File: src/rtl/preg_pkg.sv
// Shared defaults and slot record for the elastic pipeline-stage register.
package preg_pkg;

    localparam int PREG_DATA_W_DEF = 64;
    localparam int PREG_CTRL_W_DEF = 16;
    localparam int PREG_CNT_W_DEF  = 16;

    typedef struct packed {
        logic                       valid;
        logic [PREG_CTRL_W_DEF-1:0] ctrl;
        logic [PREG_DATA_W_DEF-1:0] data;
    } preg_slot_t;

endpackage

File: src/rtl/preg_slot.sv
// One valid+ctrl+data holding register; clear wins over load, and clear zeroes
// the payload only when FLUSH_CLEAR_DATA is set.
module preg_slot import preg_pkg::*; #(
    parameter int DATA_WIDTH       = PREG_DATA_W_DEF,
    parameter int CTRL_WIDTH       = PREG_CTRL_W_DEF,
    parameter bit FLUSH_CLEAR_DATA = 1'b1
) (
    input  logic                  i_clk,
    input  logic                  i_arst_n,
    input  logic                  i_load,
    input  logic                  i_clear,
    input  logic [CTRL_WIDTH-1:0] i_ctrl,
    input  logic [DATA_WIDTH-1:0] i_data,
    output logic                  o_valid,
    output logic [CTRL_WIDTH-1:0] o_ctrl,
    output logic [DATA_WIDTH-1:0] o_data
);

    logic                  valid_q, valid_d;
    logic [CTRL_WIDTH-1:0] ctrl_q, ctrl_d;
    logic [DATA_WIDTH-1:0] data_q, data_d;

    always_comb begin
        valid_d = valid_q;
        ctrl_d  = ctrl_q;
        data_d  = data_q;
        if (i_clear) begin
            valid_d = 1'b0;
            ctrl_d  = '0;
            if (FLUSH_CLEAR_DATA) begin
                data_d = '0;
            end
        end else if (i_load) begin
            valid_d = 1'b1;
            ctrl_d  = i_ctrl;
            data_d  = i_data;
        end
    end

    always_ff @(posedge i_clk or negedge i_arst_n) begin
        if (!i_arst_n) begin
            valid_q <= 1'b0;
            ctrl_q  <= '0;
            data_q  <= '0;
        end else begin
            valid_q <= valid_d;
            ctrl_q  <= ctrl_d;
            data_q  <= data_d;
        end
    end

    assign o_valid = valid_q;
    assign o_ctrl  = ctrl_q;
    assign o_data  = data_q;

endmodule

File: src/rtl/preg_stage_elastic.sv
// Handshaked pipeline-stage register with stall hold, flush-to-bubble and a
// saturating stall counter. Define PREG_SKID_EN for a second (skid) slot and a registered o_ready.
module preg_stage_elastic import preg_pkg::*; #(
    parameter int DATA_WIDTH       = PREG_DATA_W_DEF,
    parameter int CTRL_WIDTH       = PREG_CTRL_W_DEF,
    parameter bit FLUSH_CLEAR_DATA = 1'b1,
    parameter int CNT_WIDTH        = PREG_CNT_W_DEF
) (
    input  logic                  i_clk,
    input  logic                  i_arst_n,
    input  logic                  i_flush,
    input  logic                  i_stall,
    input  logic                  i_valid,
    output logic                  o_ready,
    input  logic [CTRL_WIDTH-1:0] i_ctrl,
    input  logic [DATA_WIDTH-1:0] i_data,
    output logic                  o_valid,
    input  logic                  i_ready,
    output logic [CTRL_WIDTH-1:0] o_ctrl,
    output logic [DATA_WIDTH-1:0] o_data,
    output logic [CNT_WIDTH-1:0]  o_stall_cnt
);

    logic                  main_valid;
    logic [CTRL_WIDTH-1:0] main_ctrl;
    logic [DATA_WIDTH-1:0] main_data;
    logic                  main_load, main_clear;
    logic [CTRL_WIDTH-1:0] main_ctrl_in;
    logic [DATA_WIDTH-1:0] main_data_in;
    logic                  accept, release_out;
    logic [CNT_WIDTH-1:0]  stall_cnt_q, stall_cnt_d;

    assign release_out = main_valid & i_ready & ~i_stall;
    assign accept      = i_valid & o_ready & ~i_flush;

`ifdef PREG_SKID_EN
    logic                  skid_valid, skid_load, skid_clear;
    logic [CTRL_WIDTH-1:0] skid_ctrl;
    logic [DATA_WIDTH-1:0] skid_data;

    // While the skid is full o_ready is low, so a skid-to-main move never races an accept.
    always_comb begin
        main_load    = (accept & (~main_valid | (release_out & ~skid_valid)))
                     | (release_out & skid_valid);
        main_clear   = i_flush | (release_out & ~skid_valid & ~accept);
        main_ctrl_in = skid_valid ? skid_ctrl : i_ctrl;
        main_data_in = skid_valid ? skid_data : i_data;
        skid_load    = accept & main_valid & ~release_out;
        skid_clear   = i_flush | (release_out & skid_valid);
    end

    preg_slot #(
        .DATA_WIDTH       (DATA_WIDTH),
        .CTRL_WIDTH       (CTRL_WIDTH),
        .FLUSH_CLEAR_DATA (FLUSH_CLEAR_DATA)
    ) u_skid (
        .i_clk    (i_clk),
        .i_arst_n (i_arst_n),
        .i_load   (skid_load),
        .i_clear  (skid_clear),
        .i_ctrl   (i_ctrl),
        .i_data   (i_data),
        .o_valid  (skid_valid),
        .o_ctrl   (skid_ctrl),
        .o_data   (skid_data)
    );

    assign o_ready = ~skid_valid;
`else
    always_comb begin
        main_load    = accept;
        main_clear   = i_flush | (release_out & ~accept);
        main_ctrl_in = i_ctrl;
        main_data_in = i_data;
    end

    assign o_ready = ~main_valid | (i_ready & ~i_stall);
`endif

    preg_slot #(
        .DATA_WIDTH       (DATA_WIDTH),
        .CTRL_WIDTH       (CTRL_WIDTH),
        .FLUSH_CLEAR_DATA (FLUSH_CLEAR_DATA)
    ) u_main (
        .i_clk    (i_clk),
        .i_arst_n (i_arst_n),
        .i_load   (main_load),
        .i_clear  (main_clear),
        .i_ctrl   (main_ctrl_in),
        .i_data   (main_data_in),
        .o_valid  (main_valid),
        .o_ctrl   (main_ctrl),
        .o_data   (main_data)
    );

    // Counts cycles an entry sits on the output unconsumed; only reset clears it.
    always_comb begin
        stall_cnt_d = stall_cnt_q;
        if (main_valid && !release_out && (stall_cnt_q != {CNT_WIDTH{1'b1}})) begin
            stall_cnt_d = stall_cnt_q + 1'b1;
        end
    end

    always_ff @(posedge i_clk or negedge i_arst_n) begin
        if (!i_arst_n) begin
            stall_cnt_q <= '0;
        end else begin
            stall_cnt_q <= stall_cnt_d;
        end
    end

    assign o_valid     = main_valid;
    assign o_ctrl      = main_ctrl;
    assign o_data      = main_data;
    assign o_stall_cnt = stall_cnt_q;

endmodule

File: config.mk
export PLATFORM = ihp-sg13g2
export DESIGN_NAME = preg_stage_elastic
export DESIGN_NICKNAME = d
export VERILOG_FILES = /design/src/rtl/preg_pkg.sv /design/src/rtl/preg_slot.sv /design/src/rtl/preg_stage_elastic.sv
export SDC_FILE = /design/constraint.sdc
export NUM_CORES = 1
export LEC_CHECK = 0
export ABC_CLOCK_PERIOD_IN_PS = 1200
export BUFFER_PORTS_ARGS = -buffer_cell sg13g2_buf_2
export CAP_MARGIN = 10
export CORE_ASPECT_RATIO = 0.8
export CORE_MARGIN = 20
export CORE_UTILIZATION = 41
export CTS_CLUSTER_SIZE = 4
export DETAILED_ROUTE_END_ITERATION = 6
export GPL_TIMING_DRIVEN = 0
export HOLD_SLACK_MARGIN = 0.06
export PLACE_DENSITY = 0.7
export REMOVE_ABC_BUFFERS = 1
export SLEW_MARGIN = 20
export SYNTH_ARGS = -nofsm -noshare
export SYNTH_HDL_FRONTEND = slang
export SYNTH_SLANG_ARGS = --single-unit
File: constraint.sdc
create_clock -name i_clk -period 1.2 [get_ports i_clk]
set_input_delay 0.24 -clock i_clk [delete_from_list [all_inputs] [get_ports i_clk]]
set_output_delay 0.24 -clock i_clk [all_outputs]
set_load 0.01 [all_outputs]
==> results of run 1 <==
-- layout make-up --
cell class                      instances  area (sq um)
Clock buffer                           17           749
Sequential cell                        97          4760
Inverter                               89           484
Multi-Input combinational cell        216          1960
Fill cell                             883          6760
Timing Repair Buffer                  230          2090
Clock inverter                         15          81.6
-- metrics by stage --
step                instances  setup slack [ns]  hold WS [ns]  area, sq um  total power [mW]
floorplan                 402             -1.15         0.293         7160              5.14
global placement          585             -2.21         0.285         8820              5.58
detailed placement        629            -0.846         0.287         9140              5.62
CTS                       664           0.00322        0.0629        10000              8.69
global route              664           -0.0214        0.0667        10100              8.93
finish                    664            0.0309        0.0797        10100              8.65
-- flip-flops by register name (all words and copies together) (netlist names) --
| signal | count |
|---|---|
| u_main.o_valid | 1 |
| o_stall_cnt | 16 |
| u_main.o_data | 64 |
| u_main.o_ctrl | 16 |
-- synthesized netlist by cell type (all sizes together) --
cell type	number
or2	1
nand2	85
and3	1
o21ai	82
inv	89
and2	2
and4	4
buf	19
nand3	2
nor4	3
a21o	2
dfrbpq	97
mux2	3
nor3	2
a21oi	9
xnor2	5
nand2b	3
nor2	2
xor2	1
nor2b	1
nand4	7
or4	1
-- power breakdown --
group,total [mW],switching (mW),internal (mW)
combinational,0.762,0.412,0.350
clock,3.04,1.01,2.03
sequential,4.84,0.142,4.70
total,8.65,1.56,7.08
-- layout by cell type, fill, tap and decap left out, types with 3 or more instances in the layout --
cell type | netlist | routed
mux2_1 | 3 | 3
a21oi_1 | 9 | 9
buf_1 | 10 | 28
dfrbpq_1 | 97 | 95
nand2_1 | 84 | 84
o21ai_1 | 82 | 82
xnor2_1 | 5 | 5
buf_16 | 0 | 16
and4_1 | 3 | 3
buf_2 | 9 | 194
nand4_1 | 7 | 7
inv_1 | 89 | 104
buf_4 | 0 | 7
-- kinds of logic after synthesis --
family	share of synthesized area, %
compound gates	11.6
xor+xnor	1.19
buf+inv	8.73
flops	65.0
mux	0.744
simple gates	12.7
-- routing by layer --
metal / global-route usage [%] / vias to the layer above
Metal1: - / 1869
Metal2: 18.1 / 1583
Metal3: 14.3 / 41
Metal4: 0 / 2
Metal5: 0 / -
-- how the worst min path moves through the flow --
stage | from | slack (ns) | to | depth (start not counted)
after floorplan | i_flush | 0.29 | u_main.o_valid | 1
after global placement | u_main.o_data[27] | 0.29 | u_main.o_data[27] | 2
after detailed placement | u_main.o_data[2] | 0.29 | u_main.o_data[2] | 2
after CTS | i_flush | 0.06 | u_main.o_valid | 2
after global routing | i_flush | 0.07 | u_main.o_valid | 2
final | i_flush | 0.08 | u_main.o_valid | 2
-- critical path, stage by stage (launching register included) --
cell      delay (ns)
dfrbpq_1        0.24
and4_2          0.24
nand4_1         0.10
buf_4           0.12
nor4_2          0.16
mux2_1          0.20
-- timing repair --
action                                  4_1_cts  5_1_grt
hold endpoints to repair                      0        0
endpoints found under the setup margin       70       52
pin swaps                                     2        1
hold buffers                                  0        0
setup buffers                                 4        0
cloned                                        0        0
gates resized for setup                      17       14
==> impl_metrics.yaml, run 1 <==
run_status:
  status: "complete, but fails checks"
  violations: "max-fanout violations"
final_layout:
  areaGrowthSynthToFinish_pct: 38.3
  utilization_pct: 59.9
  diodes: 0
  nNetsFinal: 737
  layout-drive-gt1-share_pct: 34.3
die:
  io_pins: 184
  tap_cells: 0
  start_util_pct: 43.3
  core_sq_um: 16900
  die_width_microns: 189
  std_cell_rows: 30
  die_h_microns: 159
  die_area_sq_um: 30200
timing:
  period_needed_ns: 1.17
  hold_violations: 0
  maxSlewViolCount: 0
  min_period_over_period_pct: 97.4
  finClkSkew_ns: 0.00956
  setup_viol: 0
  max_slew_margin_pct: 90.5
  max_freq_mhz: 855
  worstMarginPinSlew_ns: 0.238
  fin_tns_setup_ns: 0
  drv_fanout: 1
logic_synthesis:
  ys_top_cells_by_area: "dfrbpq_1 (65%), o21ai_1 (10%), nand2_1 (8.3%)"
  avgSynthCellArea_sq_um: 17.4
  synth.top_cell.area_share_pct: 65.0
  synth_area_leader_cell: "dfrbpq_1"
  syn_area_sq_um: 7310
  netlist_instances: 421
  yosysWarnings: 1
  synth.distinct_cells: 25
  synth-seq-cells: 97
  synth_seq_area_share_pct: 65.0
power_and_ir_drop:
  irDropWorstVdd_mv: 20.9
  p_leak_nw: 493
  p_per_area_nw_per_um2: 855
worst_setup_path:
  crit_path_start_kind: "flip-flop"
  r2r_cells: 5
  r2r_setup_slack_ns: 0.03
  crit_arrival_ns: 1.34
  cp_max_fo: 6
  crit_end: "o_stall_cnt[13]"
  r2r-start: "o_stall_cnt[6]"
  worst_r2r_endpoint: "o_stall_cnt[13]"
  critical_path.startpoint: "o_stall_cnt[6]"
  critical_path_class: "flip-flop to flip-flop"
  cp-end-kind: "flip-flop"
  required_ns: 1.37
drt:
  vias_per_cell: 5.26
  drt_iter0_drc: 179
  wl_metal2_microns: 8940
  drcViolationCount: 0
  top_layer_used: "Metal5"
  wl_per_cell_microns: 27.6
  first_pass_iters: 4
  wl_microns: 18300
  vias: 3495
  ant_nets: 0
  wl_metal3_microns: 9230
  wl_metal4_microns: 162
flow_run:
  drv_cap: 0
placed_design:
  place_hpwl_microns: 14700
  place.gp.congestion: 0.592
  portBuffers: 183
global_routing:
  grt_pass1_vias: 3747
  antenna_found_initial: 0
  grt_overflow: 0
  grt_start_max_net_pins: 17
  track_usage_pct: 8.02
  grt_first_pass_wirelength_microns: 27300
clock_network:
  numCtsBuffers: 17
  clockRootBuffer: "buf_8"
  cts.sink_count: 97
  clk_pin_slew_ns: 0.03
  clk_latency_ns: 0.29
  cts.path.max_buffers: 2
  tritoncts: "built"
  h-tree-depth: 4
min_path:
  min_path_type: "primary input to flip-flop"
No activity file was read; power rests on OpenSTA's default activity.
==> run 2: changes to the inputs <==
Settings changed: ABC_AREA from default to 1, CELL_PAD_IN_SITES_DETAIL_PLACEMENT from default to 1, CELL_PAD_IN_SITES_GLOBAL_PLACEMENT from default to 2, CORE_UTILIZATION 41 to 30, PLACE_DENSITY 0.7 to default, PLACE_DENSITY_LB_ADDON from default to 0.1.
==> run 2 against run 1 <==
  * Wire length up 22%
  * Largest power group unchanged
  * Non-clock buffer count up 49
  * Clock power about the same
  * Via count is 11% higher
  * Count of clock-buffer cells in the layout is the same
  * Die area up 31%
  * Combinational power rose by 54%
  * Largest cell class unchanged
  * The run ends with max-fanout violations, negative setup slack unresolved
==> impl_metrics.yaml, run 2 <==
global_routing:
  antenna_found_initial: 0
  grt_overflow: 0
  track_usage_pct: 7.59
  grt_first_pass_wirelength_microns: 32700
  grt_pass1_vias: 4339
  grt_start_max_net_pins: 17
worst_setup_path:
  max_stage_delay_ns: 0.19
  cp-end-kind: "flip-flop"
  cp_max_fo: 2
  cpMostUsedCell: "buf_1"
  crit_path_start_kind: "flip-flop"
  required_ns: 1.38
  critical_path_class: "flip-flop to flip-flop"
  crit_arrival_ns: 1.80
  crit_path_top_delay_cell: "dfrbpq_2"
  crit_chain: "nand2_2 > buf_1 > buf_1 > buf_1 > buf_1 > buf_1 > buf_1 > buf_1 > buf_1 > buf_1 > buf_1 > buf_1 > buf_1 > buf_1 > o21ai_1 > nor2b_1 > nand3_1 > nand2_1"
timing:
  max_freq_mhz: 619
  max_slew_margin_pct: 89.7
  period_needed_ns: 1.62
  rsz0062_at_grt: "yes"
  finalWorstSetupSlack_ns: -0.416
  finClkSkew_ns: 0.00365
  setup_viol: 16
  hold_violations: 0
  maxSlewViolCount: 0
  min_period_over_period_pct: 135
  worstMarginPinSlew_ns: 0.257
  drv_fanout: 1
drt:
  wl_metal4_microns: 123
  wl_microns: 22400
  vias: 3876
  wl_metal2_microns: 11900
  vias_per_cell: 5.19
  wl_per_cell_microns: 30.0
  top_layer_used: "Metal4"
  drt_iter0_drc: 107
  first_pass_iters: 4
  drcViolationCount: 0
  wl_metal3_microns: 10400
  ant_nets: 0
clock_network:
  cts.path.max_buffers: 2
  clk_latency_ns: 0.30
  clk_pin_slew_ns: 0.03
  tritoncts: "built"
  clockRootBuffer: "buf_8"
  cts.sink_count: 97
  h-tree-depth: 4
  numCtsBuffers: 17
final_layout:
  largest_reg_flops: 64
  areaGrowthSynthToFinish_pct: 50.7
  nNetsFinal: 820
  layout_common_cells: "buf_2 (190), inv_1 (105), dfrbpq_1 (93), o21ai_1 (84), nand2_1 (60)"
  postLayoutCellArea_sq_um: 11400
  diodes: 0
  layout-drive-gt1-share_pct: 41.1
  utilization_pct: 47.3
  final_common_cell: "buf_2"
run_status:
  violations: "max-fanout violations, negative setup slack"
  status: "complete, but fails checks"
min_path:
  min_path_type: "primary input to flip-flop"
power_and_ir_drop:
  p_leak_nw: 810
  p_per_area_nw_per_um2: 802
  finalPower_mw: 9.11
  irDropWorstVdd_mv: 11.1
die:
  die_width_microns: 217
  start_util_pct: 31.4
  io_pins: 184
  die_h_microns: 182
  core_sq_um: 24000
  std_cell_rows: 36
  tap_cells: 0
  die_area_sq_um: 39500
logic_synthesis:
  synth-seq-cells: 97
  ys_top_cells_by_area: "dfrbpq_1 (63%), o21ai_1 (10%), nand2_1 (9.7%)"
  synth_seq_area_share_pct: 63.0
  synth_area_leader_cell: "dfrbpq_1"
  syn_area_sq_um: 7540
  synth.top_cell.area_share_pct: 63.0
  avgSynthCellArea_sq_um: 16.5
  synthTopCellsByCount: "nand2_1 (101), dfrbpq_1 (97), inv_1 (94), o21ai_1 (84)"
  netlist_instances: 456
  synth_top_flop_cell: "dfrbpq_1"
  synth.distinct_cells: 18
  yosysWarnings: 1
  synth.most_common_cell: "nand2_1"
placed_design:
  dpl_cell_area_sq_um: 9400
  dpl_worst_slack_ns: -1.59
  place_hpwl_microns: 17000
  place.gp.congestion: 0.601
  portBuffers: 183
flow_run:
  drv_cap: 0
-- run 2: cell types whose count changed after synthesis, sizes merged, moves of 3 or more --
cell / previous run / this run
nand3: 2 / 18
nor4: 3 / 0
nand2: 85 / 113
and4: 4 / 0
inv: 89 / 94
mux2: 3 / 0
nor2b: 1 / 5
nor2: 2 / 5
nor3: 2 / 5
nand4: 7 / 1
a21oi: 9 / 5
-- run 2: power by group --
| group | switching [mW] | internal, mW |
|---|---|---|
| registers | 0.116 | 4.75 |
| logic | 0.602 | 0.571 |
| clock network | 1.03 | 2.03 |
| total | 1.75 | 7.36 |
-- run 2: routing by layer --
metal	vias up	global-route usage, %
Metal1	2057	-
Metal2	1794	18.5
Metal3	25	12.5
Metal4	0	0
Metal5	-	0
-- run 2: path summary, 6_finish.rpt --
check	from	endpoint	slack, ns	cells past startpoint
max	o_stall_cnt[0]	o_stall_cnt[3]	-0.42	18
min	i_data[52]	u_main.o_data[52]	0.10	3
max reg2reg	o_stall_cnt[0]	o_stall_cnt[3]	-0.42	18
min reg2reg	u_main.o_data[48]	u_main.o_data[48]	0.30	2
max in group asynchronous	i_arst_n	o_stall_cnt[11]	0.32	4
min in group asynchronous	i_arst_n	u_main.o_data[55]	0.48	3
-- run 2: cells by family after synthesis --
logic type | share of synthesized area (%)
and+or+nand+nor | 16.0
buffers and inverters | 8.95
DFF | 63.0
AOI/OAI and AO/OA | 10.7
xor gates and xnor gates | 1.35
-- run 2: final cells by class --
type	instances	area [sq um]
flip-flops and latches	97	4760
clock inverters	15	81.6
clock buffers	17	749
inverters	94	530
repair buffers	279	2950
multi-input cells	245	2290
fillers	1669	12700
-- run 2: timing repair --
item | in CTS | in global routing
setup buffers | 67 | 8
hold endpoints to repair | 1 | 0
pin swaps | 9 | 11
setup endpoints to repair | 97 | 82
resized for setup | 71 | 72
hold buffers | 1 | 0
-- run 2: metrics by stage --
stage,setup TNS [ns],hold slack (ns),std cells
finish,-6.12,0.104,747
global route,-10.04,0.0718,747
CTS,-8.00,0.0764,754
detailed placement,-92.16,0.288,669
global placement,-508.07,0.286,619
floorplan,-244.64,0.293,436
-- run 2: worst max-delay path, delay by kind of cell, from the launching register on --
family	cells	cell delay, ns
compound gates	1	0.09
buf+inv	13	0.91
simple gates	4	0.31
flops	1	0.19
